### config.mk
export PLATFORM = asap7
export DESIGN_NAME = text_label_sequencer
export DESIGN_NICKNAME = d
export VERILOG_FILES = /design/src/rtl/text_label_sequencer.sv
export SDC_FILE = /design/constraint.sdc
export NUM_CORES = 1
export LEC_CHECK = 0
export BUFFER_PORTS_ARGS = -buffer_cell BUFx2_ASAP7_75t_R
export CORE_MARGIN = 1.2
export CORE_UTILIZATION = 30
export CORNER = TC
export DETAILED_ROUTE_END_ITERATION = 8
export SKIP_CTS_REPAIR_TIMING = 1
export SYNTH_ARGS = -nofsm -noshare
export SYNTH_HDL_FRONTEND = slang
export SYNTH_SLANG_ARGS = --single-unit
### constraint.sdc
# times in ps, capacitances in fF
create_clock -name clk -period 230 [get_ports clk]
set_input_delay 46 -clock clk [delete_from_list [all_inputs] [get_ports clk]]
set_output_delay 46 -clock clk [all_outputs]
set_load 1 [all_outputs]
### src/rtl/text_label_sequencer.sv
// rtl/text_label_sequencer.sv - frame-synchronous position/enable/blink sequencer and overlay merge for up to four text labels
// Optional blink support is built when TEXT_LABEL_BLINK_EN is defined.
module text_label_sequencer #(
    parameter int NUM_LABELS   = 4,
    parameter int BLINK_FRAMES = 30,
    parameter int H_RES        = 640,
    parameter int V_RES        = 480,
    parameter int LABEL_W      = 64,
    parameter int LABEL_H      = 16
) (
    input  logic                     clk,
    input  logic                     reset_n,
    input  logic                     frame_tick,
    input  logic                     cfg_valid,
    output logic                     cfg_ready,
    input  logic [1:0]               cfg_idx,
    input  logic [9:0]               cfg_x,
    input  logic [9:0]               cfg_y,
    input  logic                     cfg_en,
    input  logic                     cfg_blink,
    input  logic [NUM_LABELS-1:0]    label_hit,
    output logic [10*NUM_LABELS-1:0] top_left_x,
    output logic [10*NUM_LABELS-1:0] top_left_y,
    output logic                     pix_on,
    output logic [1:0]               pix_sel
);

    localparam logic [9:0] X_MAX = 10'(H_RES - LABEL_W);
    localparam logic [9:0] Y_MAX = 10'(V_RES - LABEL_H);

    typedef enum logic {
        IDLE,
        PENDING
    } state_t;

    state_t state;
    state_t state_nxt;
    logic   accept;
    logic   commit;

    // Shadow slot holding one accepted, not-yet-committed request
    logic [1:0] sh_idx;
    logic [9:0] sh_x;
    logic [9:0] sh_y;
    logic       sh_en;

    // Live per-label registers seen by the renderers
    logic [9:0]            x_q [NUM_LABELS];
    logic [9:0]            y_q [NUM_LABELS];
    logic [NUM_LABELS-1:0] en_q;
    logic [NUM_LABELS-1:0] visible;
    logic [NUM_LABELS-1:0] eligible;
    logic [1:0]            win_sel;

    // FSM state register
    always_ff @(posedge clk or negedge reset_n) begin
        if (!reset_n) state <= IDLE;
        else          state <= state_nxt;
    end

    // FSM next state, handshake and commit strobe
    always_comb begin
        state_nxt = state;
        cfg_ready = 1'b0;
        accept    = 1'b0;
        commit    = 1'b0;
        case (state)
            IDLE: begin
                cfg_ready = 1'b1;
                if (cfg_valid) begin
                    accept    = 1'b1;
                    state_nxt = PENDING;
                end
            end
            PENDING: begin
                if (frame_tick) begin
                    commit    = 1'b1;
                    state_nxt = IDLE;
                end
            end
            default: state_nxt = IDLE;
        endcase
    end

    // Capture request into the shadow slot, clamping so the label stays on screen
    always_ff @(posedge clk or negedge reset_n) begin
        if (!reset_n) begin
            sh_idx <= '0;
            sh_x   <= '0;
            sh_y   <= '0;
            sh_en  <= 1'b0;
        end else if (accept) begin
            sh_idx <= cfg_idx;
            sh_x   <= (cfg_x > X_MAX) ? X_MAX : cfg_x;
            sh_y   <= (cfg_y > Y_MAX) ? Y_MAX : cfg_y;
            sh_en  <= cfg_en;
        end
    end

    // Commit shadow slot into the addressed label; out-of-range indices match nothing
    always_ff @(posedge clk or negedge reset_n) begin
        if (!reset_n) begin
            for (int i = 0; i < NUM_LABELS; i++) begin
                x_q[i] <= '0;
                y_q[i] <= '0;
            end
            en_q <= '0;
        end else if (commit) begin
            for (int i = 0; i < NUM_LABELS; i++) begin
                if (int'(sh_idx) == i) begin
                    x_q[i]  <= sh_x;
                    y_q[i]  <= sh_y;
                    en_q[i] <= sh_en;
                end
            end
        end
    end

`ifdef TEXT_LABEL_BLINK_EN
    logic                  sh_blink;
    logic [7:0]            blink_cnt;
    logic                  blink_phase;
    logic [NUM_LABELS-1:0] blink_q;

    // Shadow copy of the blink request
    always_ff @(posedge clk or negedge reset_n) begin
        if (!reset_n)    sh_blink <= 1'b0;
        else if (accept) sh_blink <= cfg_blink;
    end

    // Per-label blink flags, committed together with position and enable
    always_ff @(posedge clk or negedge reset_n) begin
        if (!reset_n) begin
            blink_q <= '0;
        end else if (commit) begin
            for (int i = 0; i < NUM_LABELS; i++) begin
                if (int'(sh_idx) == i) blink_q[i] <= sh_blink;
            end
        end
    end

    // Frame counter; phase flips every BLINK_FRAMES frames
    always_ff @(posedge clk or negedge reset_n) begin
        if (!reset_n) begin
            blink_cnt   <= '0;
            blink_phase <= 1'b0;
        end else if (frame_tick) begin
            if (blink_cnt == 8'(BLINK_FRAMES - 1)) begin
                blink_cnt   <= '0;
                blink_phase <= ~blink_phase;
            end else begin
                blink_cnt <= blink_cnt + 8'd1;
            end
        end
    end

    // Blinking labels are hidden during the odd phase
    always_comb begin
        visible = ~(blink_q & {NUM_LABELS{blink_phase}});
    end
`else
    logic unused_blink;
    assign unused_blink = cfg_blink;

    // Without blink support every enabled label is always visible
    always_comb begin
        visible = '1;
    end
`endif

    // Pack live positions onto the renderer buses
    always_comb begin
        top_left_x = '0;
        top_left_y = '0;
        for (int i = 0; i < NUM_LABELS; i++) begin
            top_left_x[10*i +: 10] = x_q[i];
            top_left_y[10*i +: 10] = y_q[i];
        end
    end

    // Lowest eligible label index wins the pixel
    always_comb begin
        eligible = label_hit & en_q & visible;
        win_sel  = '0;
        for (int i = NUM_LABELS - 1; i >= 0; i--) begin
            if (eligible[i]) win_sel = 2'(i);
        end
    end

    // Registered merged overlay output
    always_ff @(posedge clk or negedge reset_n) begin
        if (!reset_n) begin
            pix_on  <= 1'b0;
            pix_sel <= '0;
        end else begin
            pix_on  <= |eligible;
            pix_sel <= win_sel;
        end
    end

endmodule
==> results of run 1 <==
-- cell type report --
class	count	area [um^2]	area share [%]
clock inverters	2	0.146	0.158
well taps	114	3.32	3.61
clock buffers	12	1.37	1.49
tie cells	110	4.81	5.22
flip-flops and latches	106	40.2	43.6
inverters	112	4.99	5.41
repair buffers	157	12.6	13.7
multi-input cells	219	24.8	26.9
-- power groups by stage --
stage               logic [mW]  registers (mW)  clock network (mW)
floorplan                0.475            1.03                   0
global placement         0.761            1.07                   0
detailed placement       0.768            1.07                   0
CTS                      0.770            1.05               0.288
global route             0.838            1.07               0.302
finish                   0.779            1.05               0.281
-- state kept, by name (all words and copies together) (netlist names) --
signal	count
top_left_x	40
en_q	4
pix_sel	2
sh_idx	2
sh_y	9
top_left_y	36
sh_en	1
pix_on	1
state	1
sh_x	10
-- final timing paths --
kind                                startpoint        endpoint  slack, ps  cells after the start
min in group asynchronous              reset_n   top_left_x[2]         10                      3
worst max-delay path                     state       cfg_ready        0.9                      2
max in group asynchronous              reset_n  top_left_y[30]        180                      3
worst min-delay path                  cfg_x[7]         sh_x[7]          5                      3
worst min register to register  top_left_x[22]  top_left_x[22]         57                      1
worst max register to register           state  top_left_y[12]          5                      5
-- logic make-up (layout without fill, tap and decap cells) --
kind of cell    after synthesis  after routing  synth area share, %
buf+inv                     161            283                 12.3
other cells                   2            110                0.118
flops                       106            106                 54.2
simple gates                108            108                 16.1
compound gates              111            111                 17.3
-- tightest hold or removal path, stage by stage --
cell and delay, ps:
BUFx2 17, INVx1 9, AOI221x1 16
-- cells in the final DEF, fill, tap and decap left out --
cell         instances
BUFx8                1
BUFx10               2
AO221x1              1
OAI22x1              5
AO21x1               7
OR5x1               20
OR3x1                5
BUFx3               22
AND2x4               1
OR2x2                1
DFFASRHQNx1        106
OR4x1                5
AND4x1               1
OA22x2               2
AOI221x1             1
TIELOx1              4
OA211x2              3
AND3x1               6
BUFx4f               1
AOI21x1             61
AOI22x1              1
INVx2                2
OA21x2              23
BUFx6f               9
TIEHIx1            106
NAND2x1              7
AND5x1              60
BUFx4                9
INVx1              108
INVx3                4
AND2x2               2
BUFx2              125
AO22x1               7
-- metal layers --
metal | GRT usage, % | routed length [um] | up-vias
M3 | 12.0 | 804 | 279
M7 | 0 | 0 | -
M6 | 0 | 0 | 0
M4 | 2.64 | 163 | 76
M5 | 2.11 | 66 | 0
M1 | - | - | 2042
M2 | 15.2 | 710 | 3007
-- per-stage QoR --
stage | utilization [%] | setup WS [ps] | total power [mW] | TNS [ps]
finish | 38.3 | 0.882 | 2.11 | 0
global route | 38.3 | -5.84 | 2.21 | -5.84
CTS | 37.5 | -9.35 | 2.11 | -9.35
detailed placement | 36.9 | 5.71 | 1.84 | 0
global placement | 36.9 | 8.69 | 1.83 | 0
floorplan | - | 16.8 | 1.51 | 0
==> results.py, run 1 <==
metrics = {
    "power": {
        "pwr-share-seq_pct": 49.7,
        "p_per_area_mw_per_mm2": 22900,
        "p_sw_mw": 0.726,
        "p_sw_share_pct": 34.5,
        "internal-power_mw": 1.38,
        "power_leakage_nw": 58.2,
        "clkPwrFrac_pct": 13.3,
        "peakVddDrop_mv": 6.07,
        "pwr-share-comb_pct": 37.0,
    },
    "setup_path": {
        "cpLargestDelayFamily": "flip-flops",
        "cp.arrival_ps": 183,
        "worstSetupPathType": "reg2out",
        "crit_slowest_cell": "DFFASRHQNx1",
        "cp-start-kind": "flip-flop",
        "cpPeakStageDelay_ps": 70,
        "worstPathRequired_ps": 184,
        "cp_cell_sequence": "BUFx6f > BUFx6f",
        "worstSetupEndpointType": "primary output",
        "path_max_fanout": 7,
        "path_buf_inv": 2,
        "cpMostUsedCell": "BUFx6f",
    },
    "synthesis": {
        "syn-instance-count": 488,
        "ys_seq_area_share_pct": 54.2,
        "yosysTopAreaCell": "DFFASRHQNx1",
        "synth-main-ff-cell": "DFFASRHQNx1",
        "yosys_register_bits": 106,
        "postSynthAreaPerCell_um2": 0.152,
        "synth_area_leaders": "DFFASRHQNx1 (54%), AOI21x1 (9.6%), AND5x1 (9.4%), INVx1 (6.4%), BUFx2 (3.5%)",
        "yosys.area.top_type_share_pct": 54.2,
        "ys_warn_count": 1,
        "netlist_area_um2": 74.2,
        "synth_common_cells": "INVx1 (109), DFFASRHQNx1 (106), AOI21x1 (61)",
        "yosysUniqueCellTypes": 29,
        "yosysMostFrequentCell": "INVx1",
        "async_flop_share_pct": 100,
    },
    "place": {
        "dp_hpwl_um": 1300,
        "placed_area_um2": 88.9,
        "gp_congestion": 0.514,
        "portBuffers": 110,
        "dpl.cell_count": 796,
    },
    "timing": {
        "max-slew-margin-rel_pct": 70.7,
        "rsz0062_at_grt": "yes",
        "holdWs_ps": 4.82,
        "worstMarginPinSlew_ps": 93.6,
        "timing.final.crit_share_pct": 99.6,
        "clock.fmax_mhz": 4360,
        "setup_violations": 0,
        "hold_violations": 0,
        "slew_violations": 0,
        "period_minus_slack_ps": 229,
        "fin_worst_skew_ps": 4.67,
    },
    "cells_and_area": {
        "num-fill-cells": 1287,
        "area_growth_pct": 24.3,
        "finalNonFillerCells": 832,
        "drive_gt1_share_pct": 28.8,
        "final_nets": 747,
        "antenna_cells": 0,
        "final_area_um2": 92.2,
    },
    "floorplan": {
        "die_h_um": 18.1,
        "core_um2": 241,
        "ios": 116,
        "initial_core_util_pct": 30.8,
        "rows": 57,
        "fp.dieW_um": 18.1,
        "die_area_um2": 329,
    },
    "clocking": {
        "cts_buffers": 9,
        "cts.clk_slew.worst_paths_ps": 28,
        "cts_tree": "done",
        "clock_latency_ps": 67,
        "cts.sinks": 106,
        "root_buffer": "BUFx4",
        "clockBufferDepth": 2,
        "cts_max_level": 3,
    },
    "global_route": {
        "grt-ovfl-total": 0,
        "grt_pass1_vias": 4920,
        "grt_pass1_wl_um": 2660,
        "grt_max_degree": 57,
        "grt_use_total_pct": 6.46,
    },
    "worst_hold_path": {
        "hold_path.class": "in2reg",
    },
    "drt": {
        "drt-total-wl_um": 1740,
        "routedWlPerCell_um": 2.10,
        "vias": 5404,
        "drtPass1Iterations": 4,
        "viasPerCell": 6.50,
        "drtAntennaViolNets": 0,
        "drc_errors": 0,
        "drtIter0Drc": 114,
    },
    "run": {
        "drv_cap": 0,
    },
    "run_status": {
        "status": "completed",
    },
}
Power figures use the tool's default switching activity.
==> run 2, diff against run 1 <==
- ABC_AREA: default -> 1
==> results.py, run 2 <==
metrics = {
    "worst_hold_path": {
        "worstHoldStart": "cfg_y[1]",
        "min_path_cells": 4,
        "holdPathEnd": "sh_y[1]",
        "hold_path.class": "in2reg",
    },
    "timing": {
        "clock.fmax_mhz": 4140,
        "period_minus_slack_ps": 241,
        "slew_violations": 0,
        "rsz0062_at_grt": "yes",
        "worstMarginPinSlew_ps": 113,
        "timing.final.crit_share_pct": 105,
        "holdWs_ps": 4.01,
        "fin_ws_ps": -11.4,
        "tns_ps": -579,
        "hold_violations": 0,
        "max-slew-margin-rel_pct": 64.7,
        "setup_violations": 78,
        "fin_worst_skew_ps": 6.46,
    },
    "cells_and_area": {
        "most-common-layout-cells": "INVx1 (123), BUFx2 (118), DFFASRHQNx1 (106), TIEHIx1 (106), AO21x2 (81)",
        "area_growth_pct": 31.7,
        "final_area_um2": 98.7,
        "num-fill-cells": 1264,
        "final_common_cell": "INVx1",
        "final_nets": 827,
        "largest_register_ffs": 40,
        "finalNonFillerCells": 914,
        "antenna_cells": 0,
        "final_util_pct": 40.8,
        "drive_gt1_share_pct": 40.4,
    },
    "setup_path": {
        "cpPeakStageDelay_ps": 81,
        "r2r-start": "state",
        "cp_cell_sequence": "BUFx3 > NOR2x2 > AND3x4 > BUFx6f > AO21x2",
        "path_buf_inv": 2,
        "cpLargestDelayFamily": "flip-flops",
        "cp.arrival_ps": 295,
        "worstPathRequired_ps": 283,
        "ff2ff_setup_slack_ps": -11,
        "cp-start-kind": "flip-flop",
        "rr_endpoint": "top_left_y[22]",
        "worstSetupPathType": "reg2reg",
        "path_max_fanout": 20,
        "r2r_cells": 5,
        "worstSetupEndpointType": "flip-flop",
        "crit_slowest_cell": "DFFASRHQNx1",
    },
    "power": {
        "pwr-share-seq_pct": 42.1,
        "peakVddDrop_mv": 7.38,
        "pwr-share-comb_pct": 45.5,
        "total_power_mw": 2.38,
        "internal-power_mw": 1.57,
        "p_sw_share_pct": 33.9,
        "power_leakage_nw": 68.2,
        "p_sw_mw": 0.806,
        "clkPwrFrac_pct": 12.4,
        "p_per_area_mw_per_mm2": 24100,
    },
    "place": {
        "gp_congestion": 0.528,
        "place_ws_ps": 10.3,
        "portBuffers": 110,
        "placed_area_um2": 90.1,
        "dp_hpwl_um": 1160,
        "dpl.cell_count": 845,
    },
    "drt": {
        "drtPass1Iterations": 2,
        "drc_errors": 0,
        "route.m3.wl_um": 695,
        "wl_m2_um": 656,
        "routedWlPerCell_um": 1.68,
        "drt-total-wl_um": 1540,
        "drtAntennaViolNets": 0,
        "vias": 4998,
        "viasPerCell": 5.47,
        "drtIter0Drc": 92,
        "wl_m4_um": 118,
    },
    "synthesis": {
        "yosysUniqueCellTypes": 28,
        "yosys.area.top_type_share_pct": 53.6,
        "yosys_register_bits": 106,
        "yosysMostFrequentCell": "INVx1",
        "syn-instance-count": 517,
        "async_flop_share_pct": 100,
        "synth_area_leaders": "DFFASRHQNx1 (54%), AO21x2 (11%), NOR2x1 (11%), INVx1 (7.2%), BUFx12f (2.8%)",
        "ys_warn_count": 1,
        "netlist_area_um2": 75.0,
        "postSynthAreaPerCell_um2": 0.145,
        "yosysTopAreaCell": "DFFASRHQNx1",
        "synth-main-ff-cell": "DFFASRHQNx1",
        "synth_common_cells": "INVx1 (123), DFFASRHQNx1 (106), NOR2x1 (93)",
        "ys_seq_area_share_pct": 53.6,
    },
    "global_route": {
        "grt_pass1_vias": 4425,
        "grt-ovfl-total": 0,
        "grt_max_degree": 28,
        "grt_pass1_wl_um": 2340,
        "grt_use_total_pct": 5.64,
    },
    "clocking": {
        "cts_max_level": 3,
        "clockBufferDepth": 2,
        "cts.clk_slew.worst_paths_ps": 34,
        "root_buffer": "BUFx4",
        "cts.sinks": 106,
        "clock_latency_ps": 70,
        "cts_buffers": 9,
        "cts_tree": "done",
    },
    "floorplan": {
        "fp.dieW_um": 18.2,
        "core_um2": 242,
        "die_area_um2": 332,
        "rows": 57,
        "die_h_um": 18.2,
        "ios": 116,
        "initial_core_util_pct": 31.0,
    },
    "run_status": {
        "violations": "negative setup slack",
        "status": "complete, but fails checks",
    },
    "run": {
        "drv_cap": 0,
    },
}
run 2: changes by cell type after synthesis, sizes merged, moves of 6 or more:
cell | before | now
AND5 | 60 | 0
INV | 112 | 126
NAND2 | 7 | 22
BUF | 49 | 24
OA21 | 23 | 3
AND3 | 6 | 12
OAI21 | 0 | 12
NOR2 | 0 | 95
AO21 | 7 | 88
OR5 | 20 | 0
AOI21 | 61 | 4
AND2 | 3 | 13
run 2: cells by family after synthesis:
family / share of synthesized area [%]
other: 0.117
AO/OA/AOI/OAI: 15.9
flip-flops: 53.6
buffers and inverters: 12.2
AND/OR/NAND/NOR: 18.2
run 2: routing by layer:
metal,global-route usage [%],part of all wire (%),vias to the layer above
M1,-,-,1984
M2,13.4,43,2722
M3,10.3,45,218
M4,2.04,7.7,74
M5,2.14,4.4,0
M6,0,0,0
M7,0,0,-
run 2: how the worst max path moves through the flow:
stage / startpoint / end / slack, ps / depth (start not counted)
2_1_floorplan: state / sh_x[0] / 8 / 6
3_3_place_gp: state / top_left_y[2] / 11 / 5
3_5_place_dp: state / top_left_y[1] / 10 / 5
4_1_cts: state / cfg_ready / -38 / 2
5_1_grt: state / cfg_ready / -21 / 2
6_report: state / top_left_y[22] / -11 / 5
run 2: worst register-to-register path, stage delays in order (launching register included):
cell and delay, ps:
DFFASRHQNx1 81, BUFx3 31, NOR2x2 18, AND3x4 33, BUFx6f 27, AO21x2 37
run 2: layout make-up:
class	count	area (um^2)	share of cell area, %
sequential	106	40.2	40.7
multi-input combinational	260	26.4	26.8
timing repair buffer	182	16.1	16.3
inverter	126	5.58	5.66
tie	110	4.81	4.87
tap	114	3.32	3.37
clock inverter	7	1.34	1.36
clock buffer	9	0.919	0.931
run 2: power by group through the flow:
stage / sequential [mW] / clock [mW] / combinational, mW
6_report: 1.00 / 0.294 / 1.08
5_1_grt: 1.02 / 0.317 / 1.15
4_1_cts: 1.00 / 0.301 / 0.947
3_5_place_dp: 1.02 / 0 / 0.944
3_3_place_gp: 1.02 / 0 / 0.939
2_1_floorplan: 0.999 / 0 / 0.642
==> run 3, diff against run 2 <==
- PLACE_DENSITY: default -> 0.52
==> results.py, run 3 (synthesized netlist as in run 2, its figures left out) <==
metrics = {
    "cells_and_area": {
        "most-common-layout-cells": "INVx1 (123), BUFx2 (121), DFFASRHQNx1 (106), TIEHIx1 (106), NOR2x1 (93)",
        "drive_gt1_share_pct": 36.6,
        "finalNonFillerCells": 887,
        "final_area_um2": 94.8,
        "antenna_cells": 0,
        "final_nets": 801,
        "largest_register_ffs": 40,
        "final_common_cell": "INVx1",
        "area_growth_pct": 26.5,
    },
    "floorplan": {
        "rows": 57,
        "die_h_um": 18.2,
        "die_area_um2": 332,
        "core_um2": 242,
        "ios": 116,
        "initial_core_util_pct": 31.0,
        "fp.dieW_um": 18.2,
    },
    "global_route": {
        "grt_pass1_vias": 4546,
        "use_m2_pct": 13.5,
        "grtUsagem4_pct": 1.55,
        "use_m3_pct": 10.9,
        "grt_pass1_wl_um": 2380,
        "grt_max_degree": 32,
        "grt_busiest_layer": "M2",
        "grt_use_total_pct": 5.68,
        "grt-ovfl-total": 0,
    },
    "setup_path": {
        "ff2ff_setup_slack_ps": 1,
        "r2r-start": "state",
        "cp.arrival_ps": 292,
        "cpPeakStageDelay_ps": 69,
        "cp_cell_sequence": "BUFx3 > NOR2x2 > AND3x4 > BUFx4f > NOR2x1 > AO21x2",
        "path_buf_inv": 2,
        "crit_start": "state",
        "worstSetupPathType": "reg2reg",
        "crit_slowest_cell": "DFFASRHQNx1",
        "cp-start-kind": "flip-flop",
        "crit_cells": 6,
        "r2r_cells": 6,
        "worstPathRequired_ps": 293,
        "cpLargestDelayFamily": "simple AND/OR/NAND/NOR gates",
        "rr_endpoint": "en_q[2]",
        "path_max_fanout": 6,
        "worstSetupEndpointType": "flip-flop",
    },
    "clocking": {
        "clockBufferDepth": 2,
        "clock_latency_ps": 67,
        "cts_buffers": 9,
        "root_buffer": "BUFx4",
        "cts_max_level": 3,
        "cts.clk_slew.worst_paths_ps": 28,
        "cts.sinks": 106,
        "cts_tree": "done",
    },
    "drt": {
        "drtIter0Drc": 90,
        "drtAntennaViolNets": 0,
        "drt-total-wl_um": 1530,
        "routedWlPerCell_um": 1.73,
        "viasPerCell": 5.40,
        "drc_errors": 0,
        "drtPass1Iterations": 4,
        "vias": 4793,
    },
    "power": {
        "p_per_area_mw_per_mm2": 24100,
        "total_power_mw": 2.29,
        "peakVddDrop_mv": 6.05,
        "power_leakage_nw": 63.7,
    },
    "worst_hold_path": {
        "min_path_cells": 3,
        "hold_path.class": "in2reg",
        "worstHoldStart": "cfg_y[4]",
        "holdPathEnd": "sh_y[4]",
    },
    "run_status": {
        "status": "completed",
    },
    "timing": {
        "period_minus_slack_ps": 229,
        "timing.final.crit_share_pct": 99.6,
        "hold_violations": 0,
        "clock.fmax_mhz": 4370,
        "fin_worst_skew_ps": 5.80,
        "worstMarginPinSlew_ps": 109,
        "rsz0062_at_grt": "yes",
        "max-slew-margin-rel_pct": 66.0,
        "setup_violations": 0,
        "slew_violations": 0,
        "holdWs_ps": 2.55,
        "fin_ws_ps": 0.957,
    },
    "place": {
        "dpl.cell_count": 849,
        "placed_area_um2": 90.5,
        "place_ws_ps": 16.9,
        "dp_hpwl_um": 1210,
        "portBuffers": 110,
        "gp_congestion": 0.540,
    },
    "run": {
        "drv_cap": 0,
    },
}
-- run 3: worst reg2reg max path, delay by kind of cell, from the launching register on --
family / cells / stage delay (ps)
buf+inv: 2 / 58
compound gates: 1 / 26
simple gates: 3 / 73
flops: 1 / 69
-- run 3: cell type report --
type | count | area [um^2]
multi-input combinational | 260 | 25.7
fill | 1248 | 147
inverter | 126 | 5.58
clock buffer | 13 | 1.74
clock inverter | 2 | 0.175
tap | 114 | 3.32
sequential | 106 | 40.2
timing repair buffer | 156 | 13.4
tie | 110 | 4.81
-- run 3: worst max path at each step --
stage | end | slack [ps]
finish | en_q[2] | 1
global route | top_left_x[21] | -6
CTS | cfg_ready | -41
detailed placement | sh_y[8] | 17
global placement | top_left_y[25] | 18
floorplan | sh_x[0] | 8
-- run 3: metal layers --
| metal | wire (um) | vias to the layer above |
|---|---|---|
| M1 | - | 1931 |
| M4 | 84 | 70 |
| M6 | 0 | 0 |
| M3 | 717 | 204 |
| M2 | 668 | 2588 |
| M5 | 62 | 0 |
| M7 | 0 | - |
-- run 3: metrics by stage --
stage,utilization [%],TNS [ps]
finish,39.2,0
global route,39.2,-148
CTS,38.2,-40.7
detailed placement,37.4,0
global placement,37.4,0
floorplan,-,0
-- run 3: power breakdown --
group	leakage, nW	switching (mW)	internal (mW)	total, mW
registers	17.8	0.166	0.836	1.00
clock network	2.51	0.175	0.148	0.323
logic	43.4	0.411	0.552	0.963
total	63.7	0.752	1.54	2.29
